$ cat config.mk
export PLATFORM = ihp-sg13g2
export DESIGN_NAME = sccb_encoder
export DESIGN_NICKNAME = d
export VERILOG_FILES = /design/src/rtl/sccb_pkg.sv /design/src/rtl/sccb_tick_gen.sv /design/src/rtl/sccb_encoder.sv
export SDC_FILE = /design/constraint.sdc
export NUM_CORES = 1
export LEC_CHECK = 0
export BUFFER_PORTS_ARGS = -buffer_cell sg13g2_buf_2
export CORE_UTILIZATION = 39
export DETAILED_ROUTE_END_ITERATION = 8
export HOLD_SLACK_MARGIN = 0.03
export SLEW_MARGIN = 20
export SYNTH_ARGS = -nofsm -noshare
export SYNTH_HDL_FRONTEND = slang
export SYNTH_HIERARCHICAL = 1
export SYNTH_SLANG_ARGS = --single-unit
$ cat constraint.sdc
create_clock -name clk -period 2 [get_ports clk]
set_input_delay 0.2 -clock clk [delete_from_list [all_inputs] [get_ports clk]]
set_output_delay 0.2 -clock clk [all_outputs]
set_load 0.1 [all_outputs]
$ cat src/rtl/sccb_pkg.sv
// -----------------------------------------------------------------------------
// sccb_pkg
// Shared definitions for the SCCB (OmniVision serial camera control bus)
// master blocks: FSM state encoding, frame geometry and quarter counts for
// each protocol phase, plus a helper that assembles a 3-phase write frame.
// -----------------------------------------------------------------------------
package sccb_pkg;

    typedef enum logic [2:0] {
        ST_IDLE,
        ST_START,
        ST_BITS,
        ST_STOP,
        ST_DONE
    } sccb_state_t;

    localparam int          SCCB_FRAME_BITS     = 27;
    localparam logic [7:0]  SCCB_DEFAULT_ID     = 8'h42;
    localparam int          SCCB_START_QUARTERS = 2;
    localparam int          SCCB_STOP_QUARTERS  = 3;
    localparam int          SCCB_BIT_QUARTERS   = 4;

    // Three 9-bit phases: ID, register address, register data. The ninth
    // bit of each phase is the slave's don't-care slot, which a write-only
    // master drives high.
    function automatic logic [SCCB_FRAME_BITS-1:0] sccb_frame(
        input logic [7:0]  id,
        input logic [15:0] data
    );
        return {id, 1'b1, data[15:8], 1'b1, data[7:0], 1'b1};
    endfunction

endpackage

$ cat src/rtl/sccb_tick_gen.sv
// -----------------------------------------------------------------------------
// sccb_tick_gen
// Prescaler producing a one-clk tick every CLK_DIV clks while enabled. The
// count is forced back to zero whenever en is low, so the first tick after
// enabling always arrives exactly CLK_DIV clks later.
//
// Ports:
//   clk    system clock, rising edge
//   rst_n  asynchronous active-low reset
//   en     count enable
//   tick   one-clk pulse on the last count of each CLK_DIV period
// -----------------------------------------------------------------------------
module sccb_tick_gen #(
    parameter int CLK_DIV = 250
) (
    input  logic clk,
    input  logic rst_n,
    input  logic en,
    output logic tick
);

    localparam int             CW   = (CLK_DIV > 1) ? $clog2(CLK_DIV) : 1;
    localparam logic [CW-1:0]  LAST = CW'(CLK_DIV - 1);

    logic [CW-1:0] cnt;

    // NOTE: sequential state uses non-blocking assignments so every register
    // samples pre-edge values regardless of process ordering.
    always_ff @(posedge clk or negedge rst_n) begin
        if (!rst_n) begin
            cnt <= '0;
        end else if (!en || cnt == LAST) begin
            cnt <= '0;
        end else begin
            cnt <= cnt + CW'(1);
        end
    end

    assign tick = en && (cnt == LAST);

endmodule

$ cat src/rtl/sccb_encoder.sv
// -----------------------------------------------------------------------------
// sccb_encoder
// Write-only SCCB master. A start request latches a 16-bit {address, data}
// word and emits a 3-phase write frame (ID, address, data, each followed by
// a high don't-care bit) framed by start and stop conditions. All bus timing
// is counted in SCL quarter-periods of CLK_DIV system clocks.
//
// Ports:
//   clk       system clock, rising edge
//   rst_n     asynchronous active-low reset
//   start_i   write request, ignored while busy_o is high
//   data_i    {register address[15:8], register data[7:0]}
//   busy_o    high from request acceptance through the DONE clk
//   done_o    one-clk pulse when the frame completes
//   sccb_scl  SIO_C, registered push-pull output
//   sccb_sda  SIO_D, registered push-pull output
// -----------------------------------------------------------------------------
module sccb_encoder
    import sccb_pkg::*;
#(
    parameter int         CLK_DIV   = 250,
    parameter logic [7:0] DEVICE_ID = SCCB_DEFAULT_ID
) (
    input  logic        clk,
    input  logic        rst_n,
    input  logic        start_i,
    input  logic [15:0] data_i,
    output logic        busy_o,
    output logic        done_o,
    output logic        sccb_scl,
    output logic        sccb_sda
);

    localparam logic [1:0] LAST_START_Q = 2'(SCCB_START_QUARTERS - 1);
    localparam logic [1:0] LAST_BIT_Q   = 2'(SCCB_BIT_QUARTERS - 1);
    localparam logic [1:0] LAST_STOP_Q  = 2'(SCCB_STOP_QUARTERS - 1);
    localparam logic [4:0] LAST_BIT     = 5'(SCCB_FRAME_BITS - 1);

    sccb_state_t                state, state_n;
    logic [1:0]                 quarter, quarter_n;
    logic [4:0]                 bit_cnt, bit_cnt_n;
    logic [SCCB_FRAME_BITS-1:0] shreg, shreg_n;
    logic                       scl_n, sda_n, busy_n, done_n;
    logic                       tick, tick_en;

    // The prescaler only runs during the timed phases; IDLE and DONE hold it
    // at zero so each frame's quarters line up with its acceptance edge.
    assign tick_en = (state == ST_START) || (state == ST_BITS) ||
                     (state == ST_STOP);

    sccb_tick_gen #(
        .CLK_DIV (CLK_DIV)
    ) u_tick_gen (
        .clk   (clk),
        .rst_n (rst_n),
        .en    (tick_en),
        .tick  (tick)
    );

    // Next-state logic: frame position advances only on quarter ticks.
    // NOTE: every variable gets a default before the case so no path leaves
    // it unassigned, which would otherwise infer a latch.
    always_comb begin
        state_n   = state;
        quarter_n = quarter;
        bit_cnt_n = bit_cnt;
        shreg_n   = shreg;
        case (state)
            ST_IDLE: begin
                if (start_i) begin
                    state_n   = ST_START;
                    quarter_n = '0;
                    bit_cnt_n = '0;
                    shreg_n   = sccb_frame(DEVICE_ID, data_i);
                end
            end
            ST_START: begin
                if (tick) begin
                    if (quarter == LAST_START_Q) begin
                        state_n   = ST_BITS;
                        quarter_n = '0;
                    end else begin
                        quarter_n = quarter + 2'd1;
                    end
                end
            end
            ST_BITS: begin
                if (tick) begin
                    if (quarter == LAST_BIT_Q) begin
                        quarter_n = '0;
                        if (bit_cnt == LAST_BIT) begin
                            state_n = ST_STOP;
                        end else begin
                            bit_cnt_n = bit_cnt + 5'd1;
                            shreg_n   = {shreg[SCCB_FRAME_BITS-2:0], 1'b0};
                        end
                    end else begin
                        quarter_n = quarter + 2'd1;
                    end
                end
            end
            ST_STOP: begin
                if (tick) begin
                    if (quarter == LAST_STOP_Q) begin
                        state_n   = ST_DONE;
                        quarter_n = '0;
                    end else begin
                        quarter_n = quarter + 2'd1;
                    end
                end
            end
            ST_DONE: state_n = ST_IDLE;
            default: state_n = ST_IDLE;
        endcase
    end

    // Line levels are decoded from the next position and registered, so the
    // pins change on the same edge as the state and never glitch.
    always_comb begin
        scl_n = 1'b1;
        sda_n = 1'b1;
        case (state_n)
            ST_START: sda_n = (quarter_n == 2'd0);
            ST_BITS: begin
                scl_n = quarter_n[1];
                sda_n = shreg_n[SCCB_FRAME_BITS-1];
            end
            ST_STOP: begin
                scl_n = (quarter_n != 2'd0);
                sda_n = (quarter_n == LAST_STOP_Q);
            end
            default: ;
        endcase
        busy_n = (state_n != ST_IDLE);
        done_n = (state_n == ST_DONE);
    end

    // NOTE: the frame shift register is ordinary control state, so it takes
    // the async reset along with everything else.
    always_ff @(posedge clk or negedge rst_n) begin
        if (!rst_n) begin
            state    <= ST_IDLE;
            quarter  <= '0;
            bit_cnt  <= '0;
            shreg    <= '0;
            sccb_scl <= 1'b1;
            sccb_sda <= 1'b1;
            busy_o   <= 1'b0;
            done_o   <= 1'b0;
        end else begin
            state    <= state_n;
            quarter  <= quarter_n;
            bit_cnt  <= bit_cnt_n;
            shreg    <= shreg_n;
            sccb_scl <= scl_n;
            sccb_sda <= sda_n;
            busy_o   <= busy_n;
            done_o   <= done_n;
        end
    end

endmodule
## Word level (Yosys, flattened, before mapping)

Index checks and enable logic that the tools add are counted.

| storage, ports and cells | value |
|---|---|
| register bits | 49 |
| bits of input ports | 19 |
| output and inout port bits | 4 |
| word-level logic and storage cells | 71 |

| operators by class | value |
|---|---|
| add/subtract/negate cells | 3 |
| equal/unequal tests | 17 |
| multiplexer cells | 30 |
| reduce and logical (&&, ||, !) cells | 11 |

Operators by type and width:

| kind | number |
|---|---|
| $mux 27 | 4 |
| $pmux 27 s2 | 1 |
| $mux 3 | 8 |
| $mux 5 | 4 |
| $mux 2 | 7 |
| $eq 3x2->1 const B | 4 |
| $pmux 3 s4 | 1 |
| $pmux 5 s2 | 1 |
| $add 8x1->8 const B | 1 |
| $eq 8x8->1 const B | 1 |
| $mux 8 | 1 |
| $pmux 2 s4 | 1 |
| $eq 2x2->1 const B | 3 |
| $eq 3x1->1 const B | 2 |
| $ne 2x2->1 const B | 3 |
| $add 5x1->5 const B | 1 |
| $eq 5x5->1 const B | 1 |
| $reduce_and 5->1 | 1 |
| $reduce_bool 2->1 | 2 |
| $eq 3x3->1 const B | 1 |
| $logic_not 3->1 | 1 |
| $logic_or 1x1->1 | 3 |
| $pmux 1 s3 | 1 |
| $reduce_bool 3->1 | 1 |
| 7 further kinds | 7 |

## Longest topological paths before layout

Gate-level depths: netlist (run 1).

| depth | value |
|---|---|
| depth in word-level cells | 8 |
| mapped depth | 11 |
| gate-level depth less buffers | 8 |

## Cells and area by module

The synthesis (run 1) kept the hierarchy.

By module, submodules not included:

| module | instances | cells each | area an instance (µm²) | seq. area each (µm²) |
|---|---|---|---|---|
| sccb_encoder | 1 | 207 | 3,477.6 | 1,959.6 |
| sccb_tick_gen | 1 | 42 | 740.3 | 391.9 |

## Worst setup path before layout (run 1)

Ideal clock, no wire load.

| timing | value |
|---|---|
| path kind | register -> register |
| start point | reg done_o (netlist name) |
| end point | reg shreg[2] |
| library setup time | 0.130 ns |
| arrival | 1.557 ns |
| required time | 1.870 ns |
| slack | 0.313 ns |
| stages on the path, launching flop included | 12 |
| buffers on the path | 4 |
| clock period less this slack | 1.687 ns |
| cells stage by stage | dfrbpq_1 buf_4 nor2_1 and2_1 buf_8 nand2_2 nor3_2 and2_1 buf_1 buf_4 a22oi_1 o21ai_1 |

RTL lines:

| item | RTL line | RTL |
|---|---|---|
| to (signal assigned) | sccb_encoder.sv:154 | `shreg <= shreg_n;` |
| to (decl) | sccb_encoder.sv:42 | `logic [SCCB_FRAME_BITS-1:0] shreg, shreg_n;` |

## Worst setup path after layout (run 1)

| timing | value |
|---|---|
| start point | reg state[0] |
| end point | reg shreg[6] |

| on the way | value |
|---|---|
| word-level cells in the longest chain between the ends | 6 |
| elaborated cells on any way between the ends | 14 |
| classes of those cells | eq/ne: 7; mux: 1; reduce/logical: 6 |

RTL lines:

| item | RTL line | RTL |
|---|---|---|
| from (decl) | sccb_encoder.sv:39 | `sccb_state_t state, state_n;` |
| from (signal assigned) | sccb_encoder.sv:151 | `state <= state_n;` |
| $eq 3x1->1 / $eq 3x2->1 (equally long branches) | sccb_encoder.sv:48 | `assign tick_en = (state == ST_START) \|\| (state == ST_BITS) \|\|` |
| $logic_or 1x1->1 | sccb_encoder.sv:48 |  |
| $logic_or 1x1->1 (*) | sccb_encoder.sv:48 |  |
| named net tick_en | sccb_encoder.sv:44 | `logic tick, tick_en;` |
| $logic_and 1x1->1 (*) | sccb_tick_gen.sv:39 | `assign tick = en && (cnt == LAST);` |
| named net tick | sccb_encoder.sv:44 |  |
| $ne 2x2->1 (no line) (*) | - |  |
| $reduce_and 5->1 (no line) (*) | - |  |

Mark *: on every way through the listed nets, which the timed path passes. The rest lies on a longest branch.
A chain may end at the register's enable or synchronous reset.

==> results of run 1 <==
## power by group through the flow
stage | combinational, mW | sequential, mW | clock [mW]
2_1_floorplan | 0.167 | 1.55 | 0
3_3_place_gp | 0.226 | 1.57 | 0
3_5_place_dp | 0.225 | 1.57 | 0
4_1_cts | 0.229 | 1.56 | 0.379
5_1_grt | 0.252 | 1.57 | 0.410
6_report | 0.228 | 1.56 | 0.364
## metal layers
| metal | vias to the layer above | track usage (%) | routed length [µm] |
|---|---|---|---|
| Metal5 | - | 0 | 0 |
| Metal4 | 0 | 0 | 77 |
| Metal1 | 970 | - | - |
| Metal2 | 864 | 12.74 | 3543 |
| Metal3 | 12 | 7.587 | 2977 |
## cell usage after synthesis (3+ instances only)
cell type,count,share of area [%]
a21o_1,3,0.90
a21oi_1,8,1.7
a22oi_1,16,4.1
and2_1,3,0.65
buf_1,6,1.0
buf_4,3,1.0
dfrbpq_1,48,56
inv_1,33,4.3
nand2_1,15,2.6
nand2_2,3,0.77
nand2b_1,6,1.3
nand3_1,16,3.4
nand3b_1,6,1.8
nand4_1,6,1.5
nor2_1,10,1.7
nor3_1,6,1.3
o21ai_1,34,7.3
or2_1,4,0.86
xor2_1,6,2.1
## sequential cells by signal (all words and copies together), names as in the netlist
signal	cells
u_tick_gen/cnt	8
sccb_scl	1
bit_cnt	5
state	2
shreg	27
done_o	1
busy_o	1
sccb_sda	1
quarter	2
## layout make-up
| type | count | area, µm² |
|---|---|---|
| Sequential cell | 48 | 2351 |
| Timing Repair Buffer | 44 | 361.1 |
| Clock buffer | 9 | 130.6 |
| Inverter | 33 | 179.6 |
| Multi-Input combinational cell | 156 | 1551 |
| Fill cell | 644 | 6007 |
## worst paths after layout
check	start	to	slack [ps]	depth (start not counted)
max in group asynchronous	rst_n	shreg[17]	1350	3
worst min-delay path	rst_n	sccb_scl	170	1
worst min register to register	shreg[24]	shreg[24]	290	2
min in group clk	data_i[7]	shreg[8]	170	3
worst max register to register	state[0]	shreg[6]	260	9
worst max-delay path	state[0]	shreg[6]	260	9
## metrics by stage
| stage | area [µm²] | setup slack, ps |
|---|---|---|
| floorplan | 4218 | 312.5 |
| global placement | 4436 | 271.6 |
| detailed placement | 4436 | 202.3 |
| CTS | 4567 | 192.0 |
| global route | 4574 | 89.19 |
| finish | 4574 | 256.6 |
## kinds of logic (layout without fill, tap and decap cells)
kind of cell,count (synthesis),in the layout,synth area share [%]
flip-flops,48,48,55.75
XOR/XNOR,8,8,2.753
buffers and inverters,45,86,7.657
AO/OA/AOI/OAI,63,63,14.74
AND/OR/NAND/NOR,85,85,19.10
## worst register-to-register path: cells and delay by family (launching register included)
family | cells | stage delay (ps)
simple gates | 6 | 1020
compound gates | 2 | 150
buf+inv | 1 | 190
flops | 1 | 260
## what timing repair did
| item | in CTS | in global routing |
|---|---|---|
| setup buffers | 0 | 0 |
| resized for setup | 0 | 1 |
| setup endpoints to repair | 0 | 5 |
==> qor.yml, run 1 <==
setup_path:
  startpoint_type: "flip-flop"
  cp_slowest_cell: "dfrbpq_1"
  cpPeakStageDelay_ps: 260
  path_class: "reg2reg"
  cp_max_fo: 8
  path_cells: "nor2_1 > nor2_1 > and2_1 > nand2_2 > nor3_2 > and2_1 > buf_1 > a22oi_1 > o21ai_1"
  required_ps: 2100
  critical_path_buf_inv_count: 1
  worstPathArrival_ps: 1850
  cpLargestDelayFamily: "simple AND/OR/NAND/NOR gates"
  critPathCaptureType: "flip-flop"
run:
  maxCapViolCount: 0
power:
  ir_worst_vdd_uv: 3172
  powerDensity_nw_per_um2: 469.7
  power_mw: 2.148
  power_leakage_nw: 394.4
  power.switching_mw: 0.3982
  power_frac_clock_pct: 17.0
  swShare_pct: 18.53
  combPwrFrac_pct: 10.6
  p_int_mw: 1.750
  seqPwrFrac_pct: 72.4
global_routing:
  antenna_found_initial: 0
  grt_max_degree: 9
  grt.overflow.total: 0
  track_usage_pct: 4.923
  grt_pass1_vias: 1891
  grt_pass1_wl_mm: 10.89
synthesis:
  ys_seq_area_share_pct: 55.75
  synthesis.nets: 268
  yosys_warnings: 4
  syn-instance-count: 249
  synthFlopType: "dfrbpq_1"
  syn_area_um2: 4218
  ys_seq_elements: 48
  ys_types: 31
  postSynthAreaPerCell_um2: 16.94
timing:
  period_minus_slack_ps: 1743
  setup_viol: 0
  fmaxAchievable_mhz: 573.6
  timing.final.hold_violations: 0
  relSlewSlack_pct: 87.58
  max_slew.worst_pin.slew_ps: 311.5
  clock_skew_ps: 4.031
  period_share_pct: 87.17
  setup_tns_ps: 0
  drv_fanout: 0
  holdWs_ps: 171.4
  rsz0062_at_grt: "false"
  slew_violations: 0
cts:
  cts_root_buffer: "buf_4"
  cts_buffers: 9
  clk_path_buf_depth: 2
  cts.sinks: 48
  cts_max_level: 3
  clk_pin_slew_ps: 50
  ctsHoldBuffers: 0
  cts_tree: "done"
  clock_latency_ps: 230
route:
  routedWlPerCell_um: 22.75
  drc: 0
  finalWirelength_mm: 6.598
  vias_per_cell: 6.366
  ant_nets: 0
  vias: 1846
  dr.first_iter.drc_count: 125
  dr.pass1.iters: 4
floorplan:
  core_area_um2: 10580
  taps: 0
  die_w_um: 139
  die-area_um2: 19320
  die_y_um: 139
  start_util_pct: 39.87
  num_rows: 27
  io-pin-count: 23
final_layout:
  final_layout_size_suffix_gt1_share_pct: 13.79
  final_common_cell: "dfrbpq_1"
  utilization_pct: 43.23
  nNetsFinal: 311
  syn_to_final_growth_pct: 8.430
  n_antenna_cell: 0
  fin_cells: 290
  final_cell_mix: "dfrbpq_1 (48), o21ai_1 (34), inv_1 (33)"
place:
  io_buffer_count: 22
  hpwl_mm: 4.871
  place_congestion: 0.4776
  dp.cells: 281
outcome:
  status: "completed"
min_path:
  hp-class: "in2async"
(Power assumes the default switching activity.)
==> run 2: changes to the inputs <==
--- a/config.mk
+++ b/config.mk
@@ -5,6 +5,7 @@
 export SDC_FILE = /design/constraint.sdc
 export NUM_CORES = 1
 export LEC_CHECK = 0
+export ABC_AREA = 1
 export BUFFER_PORTS_ARGS = -buffer_cell sg13g2_buf_2
 export CORE_UTILIZATION = 39
 export DETAILED_ROUTE_END_ITERATION = 8
==> run 2 against run 1 <==
  * Clock power decreased by 2%
  * Core utilization grew 1.2 points
  * Sequential power shrank 21%
  * Maximum frequency grew 1.5%
  * Cell count shrank 1.0%
  * Setup slack better by 25 ps
  * Flip-flop and latch count unchanged
  * Synthesized cell count fell by 1.2%
  * Count of clock-buffer cells in the layout unchanged
  * Largest cell class unchanged
  * Largest power group unchanged
  * Highest routed layer unchanged
==> qor.yml, run 2 <==
outcome:
  status: "completed"
synthesis:
  syn-instance-count: 246
  synthTopCellsByArea: "dfrbpq_1 (59%), o21ai_1 (6.3%), inv_1 (5.2%)"
  yosys.cell_count.top_type: "dfrbpq_1"
  syn_area_um2: 4004
  ys_types: 26
  yosysTopAreaCellShare_pct: 58.73
  synthesis.nets: 265
  synth_commonest_cells: "dfrbpq_1 (48), inv_1 (38), o21ai_1 (28)"
  yosys_warnings: 4
  postSynthAreaPerCell_um2: 16.28
  synth.largest_area_cell: "dfrbpq_1"
  synthFlopType: "dfrbpq_1"
  ys_seq_elements: 48
  ys_seq_area_share_pct: 58.73
floorplan:
  taps: 0
  num_rows: 26
  core_area_um2: 9907
  die_y_um: 136.3
  die-area_um2: 18590
  io-pin-count: 23
  start_util_pct: 40.42
  die_w_um: 136.3
final_layout:
  fillers: 607
  final_cell_mix: "dfrbpq_1 (48), inv_1 (38), o21ai_1 (28)"
  top_register: "shreg"
  nNetsFinal: 308
  regArea_um2: 2351
  final_common_cell: "dfrbpq_1"
  n_antenna_cell: 0
  multi_input_area_um2: 1344
  syn_to_final_growth_pct: 9.787
  top_regs: "shreg (27), u_tick_gen/cnt (8), bit_cnt (5)"
  final_layout_size_suffix_gt1_share_pct: 17.07
  largest_reg_flops: 27
cts:
  cts_resized: 0
  cts_tree: "done"
  cts_buffers: 9
  cts_max_level: 3
  ctsHoldBuffers: 0
  cts.sinks: 48
  clk_pin_slew_ps: 40
  cts_setup_buffers: 0
  cts_root_buffer: "buf_4"
  clk_path_buf_depth: 2
  clock_latency_ps: 220
setup_path:
  cp_max_fo: 8
  required_ps: 2110
  path_cells: "nand2_1 > nor3_1 > nand2_1 > nor2_1 > nand3_1 > nor2_2 > nand2_2 > nand2_2 > buf_1 > buf_1 > o21ai_1"
  startpoint_type: "flip-flop"
  worstPathArrival_ps: 1820
  critPathCaptureType: "flip-flop"
  path_class: "reg2reg"
  cpPeakStageDelay_ps: 200
  cp_slowest_cell: "dfrbpq_1"
  rr_worst_depth: 11
timing:
  max_slew.worst_pin.slew_ps: 226.5
  period_minus_slack_ps: 1718
  period_share_pct: 85.92
  slew_violations: 0
  rsz0062_at_grt: "false"
  setup_tns_ps: 0
  fmaxAchievable_mhz: 582.0
  clock_skew_ps: 3.877
  drv_fanout: 0
  relSlewSlack_pct: 90.97
  setup_viol: 0
  timing.final.hold_violations: 0
power:
  powerDensity_nw_per_um2: 365.9
  power_leakage_nw: 361.6
  ir_worst_vdd_uv: 3606
  power_mw: 1.609
route:
  drc: 0
  finalWirelength_mm: 6.015
  dr.pass1.iters: 4
  vias_per_cell: 5.913
  vias: 1697
  ant_nets: 0
  dr.first_iter.drc_count: 128
  routedWlPerCell_um: 20.96
global_routing:
  grt_pass1_vias: 1745
  grt.overflow.total: 0
  track_usage_pct: 4.923
  grt_max_degree: 9
  grt_pass1_wl_mm: 10.14
  antenna_found_initial: 0
run:
  maxCapViolCount: 0
place:
  place_congestion: 0.4525
  io_buffer_count: 22
  hpwl_mm: 4.684
min_path:
  hp-class: "in2async"
[run 2: cell types whose count changed after synthesis, moves of 5 or more]
cell      change
xor2_1        -5
inv_1         +5
nor3_1        +8
nand3_1       -9
nor2_1       +14
o21ai_1       -6
nand2_1      +12
nand3b_1      -5
nand4_1       -5
[run 2: path summary, 6_finish.rpt]
kind                                   startpoint   endpoint  slack (ps)
worst min register to register          shreg[21]  shreg[21]         300
worst max-delay path            u_tick_gen/cnt[4]  shreg[12]         280
min in group clk                        data_i[5]   shreg[6]         180
worst min-delay path                        rst_n  shreg[10]         160
max in group asynchronous                   rst_n   sccb_scl        1290
worst max register to register  u_tick_gen/cnt[4]  shreg[12]         280
[run 2: logic make-up (layout without fill, tap and decap cells)]
group                  after synthesis  count (layout)  share of synthesized area (%)
AND/OR/NAND/NOR                     92              92                          19.85
AO/OA/AOI/OAI                       55              55                          13.35
buffers and inverters               50              91                          7.704
flip-flops                          48              48                          58.73
XOR/XNOR                             1               1                         0.3625
[run 2: stage by stage]
step / instance area (µm²) / instances / util [%] / worst slack, ps / hold slack [ps]
global route: 4396 / 287 / 44.38 / 84.07 / 147.0
floorplan: 4004 / 246 / - / 406.1 / 267.6
detailed placement: 4266 / 278 / 43.06 / 283.7 / 282.9
global placement: 4266 / 278 / 43.06 / 375.1 / 280.0
CTS: 4396 / 287 / 44.38 / 261.4 / 156.5
finish: 4396 / 287 / 44.38 / 281.7 / 163.0
[run 2: area by class of cell]
type | instances | share of cell area, %
multi-input cells | 148 | 30.58
inverters | 43 | 5.613
repair buffers | 39 | 7.346
clock buffers | 9 | 2.972
flip-flops and latches | 48 | 53.49
[run 2: worst max-delay path: cells and delay by family (launching register included)]
kind | cells | cell delay, ps
compound gates | 1 | 80
buf+inv | 2 | 300
flops | 1 | 200
simple gates | 8 | 1020
[run 2: metal layers]
| metal | vias up | track usage, % | routed length [µm] |
|---|---|---|---|
| Metal5 | - | 0 | 0 |
| Metal4 | 0 | 0 | 150 |
| Metal3 | 26 | 8.169 | 2875 |
| Metal2 | 748 | 11.94 | 2990 |
| Metal1 | 923 | - | - |
[run 2: report_power, final]
group / internal (mW) / switching [mW]
registers: 1.23 / 0
clock network: 0.165 / 0.191
logic: 0.0109 / 0.0162
==> run 3: changes to the inputs <==
--- a/config.mk
+++ b/config.mk
@@ -10,6 +10,8 @@
 export CORE_UTILIZATION = 39
 export DETAILED_ROUTE_END_ITERATION = 8
 export HOLD_SLACK_MARGIN = 0.03
+export PLACE_DENSITY = 0.64
+export SETUP_SLACK_MARGIN = 0.05
 export SLEW_MARGIN = 20
 export SYNTH_ARGS = -nofsm -noshare
 export SYNTH_HDL_FRONTEND = slang
==> run 3 against run 2 <==
  * Hold slack gained 7.9 ps
  * Flip-flop and latch count is the same
  * Global-route usage grew 0.061 points
  * Register-to-register slack gained 60 ps
  * Sequential share of layout area fell by 0.26 points
  * Largest power group unchanged
  * Highest routed layer unchanged
==> qor.yml, run 3 (synthesis results as in run 2) <==
power:
  seqPwrFrac_pct: 75.9
  power_leakage_nw: 357.5
  power.switching_mw: 0.2111
  ir_worst_vdd_uv: 3325
  swShare_pct: 13.08
  combPwrFrac_pct: 1.7
  power_frac_clock_pct: 22.3
  p_int_mw: 1.402
  powerDensity_nw_per_um2: 365.2
  power_mw: 1.613
timing:
  relSlewSlack_pct: 91.45
  rsz0062_at_grt: "false"
  period_minus_slack_ps: 1655
  setup_tns_ps: 0
  max_slew.worst_pin.slew_ps: 214.4
  setup_viol: 0
  timing.final.hold_violations: 0
  fmaxAchievable_mhz: 604.3
  clock_skew_ps: 3.865
  slew_violations: 0
  period_share_pct: 82.74
  drv_fanout: 0
final_layout:
  final_common_cell: "dfrbpq_1"
  final_cell_mix: "dfrbpq_1 (48), inv_1 (38), o21ai_1 (28)"
  largest_reg_flops: 27
  fin_cells: 290
  n_antenna_cell: 0
  fin_area_um2: 4418
  syn_to_final_growth_pct: 10.33
  top_regs: "shreg (27), u_tick_gen/cnt (8), bit_cnt (5)"
  top_register: "shreg"
  final_layout_size_suffix_gt1_share_pct: 16.90
  nNetsFinal: 311
cts:
  cts_root_buffer: "buf_4"
  cts_buffers: 9
  clk_pin_slew_ps: 50
  cts_setup_buffers: 0
  cts_resized: 0
  cts.sinks: 48
  cts_max_level: 3
  cts_tree: "done"
  ctsHoldBuffers: 0
  clk_path_buf_depth: 2
  clock_latency_ps: 230
route:
  drc: 0
  finalWirelength_mm: 6.333
  dr.first_iter.drc_count: 115
  routedWlPerCell_um: 21.84
  ant_nets: 0
  dr.pass1.iters: 4
  vias_per_cell: 5.845
  vias: 1695
floorplan:
  num_rows: 26
  die_w_um: 136.3
  start_util_pct: 40.42
  die-area_um2: 18590
  taps: 0
  core_area_um2: 9907
  io-pin-count: 23
  die_y_um: 136.3
setup_path:
  r2r_slack_ps: 350
  reg2reg_from: "u_tick_gen/cnt[4]"
  worstPathArrival_ps: 1770
  timing.rr.end: "shreg[6]"
  path_class: "reg2reg"
  required_ps: 2110
  rr_worst_depth: 12
  startpoint_type: "flip-flop"
  cp_max_fo: 7
  critPathCaptureType: "flip-flop"
place:
  io_buffer_count: 22
  place_congestion: 0.4517
  placed_cell_area_um2: 4287
  hpwl_mm: 4.874
  dp.cells: 281
min_path:
  worstHoldEndpoint: "shreg[2]"
  hp-class: "in2reg"
  min-delay-start: "data_i[1]"
  hold_depth: 3
global_routing:
  grt_pass1_vias: 1798
  grt_pass1_wl_mm: 10.20
  track_usage_pct: 4.984
  antenna_found_initial: 0
  grt.overflow.total: 0
  grt_max_degree: 9
run:
  maxCapViolCount: 0
outcome:
  status: "completed"
-- run 3: power groups by stage --
stage / registers, mW / logic (mW) / clock network [mW]
3_5_place_dp: 1.24 / 0.0282 / 0
5_1_grt: 1.22 / 0.0304 / 0.403
2_1_floorplan: 1.24 / 0.000213 / 0
4_1_cts: 1.22 / 0.0282 / 0.369
6_report: 1.23 / 0.0277 / 0.360
3_3_place_gp: 1.24 / 0.0279 / 0
-- run 3: worst max-delay path, cell delays in order (launching register included) --
cell      delay [ps]
dfrbpq_1         200
nand2_1          100
nor3_1           100
nand2_1          100
nor2_1           180
nand3_1          170
nor2_2           100
nand2_2           90
nand2_2          110
inv_4             70
buf_1            140
a22oi_1          110
o21ai_1           60
-- run 3: cell type report --
| type | count | area, µm² |
|---|---|---|
| clock buffers | 9 | 130.6 |
| fillers | 628 | 5489 |
| inverters | 43 | 246.8 |
| multi-input cells | 148 | 1344 |
| flip-flops and latches | 48 | 2351 |
| repair buffers | 42 | 344.7 |
-- run 3: routing by layer --
metal   GRT usage, %  wire length, µm  vias to the layer above  part of all wire [%]
Metal4             0               38                        0                  0.60
Metal3         8.149             2881                       14                    45
Metal5             0                0                        -                     0
Metal1             -                -                      928                     -
Metal2         12.25             3413                      753                    54
-- run 3: metrics by stage --
step,util [%],hold WS (ps),worst slack (ps)
6_report,44.60,170.9,345.2
5_1_grt,44.60,159.0,134.1
4_1_cts,44.60,164.8,325.3
3_5_place_dp,43.28,283.2,339.8
3_3_place_gp,43.28,279.3,393.2
2_1_floorplan,-,267.6,406.1
-- run 3: worst max-delay path by stage --
| stage | start | endpoint | cells past startpoint | slack, ps |
|---|---|---|---|---|
| 2_1_floorplan | done_o | shreg[13] | 11 | 410 |
| 3_3_place_gp | u_tick_gen/cnt[4] | shreg[15] | 12 | 390 |
| 3_5_place_dp | u_tick_gen/cnt[4] | shreg[15] | 12 | 340 |
| 4_1_cts | u_tick_gen/cnt[4] | shreg[6] | 12 | 330 |
| 5_1_grt | u_tick_gen/cnt[4] | shreg[6] | 12 | 130 |
| 6_report | u_tick_gen/cnt[4] | shreg[6] | 12 | 350 |
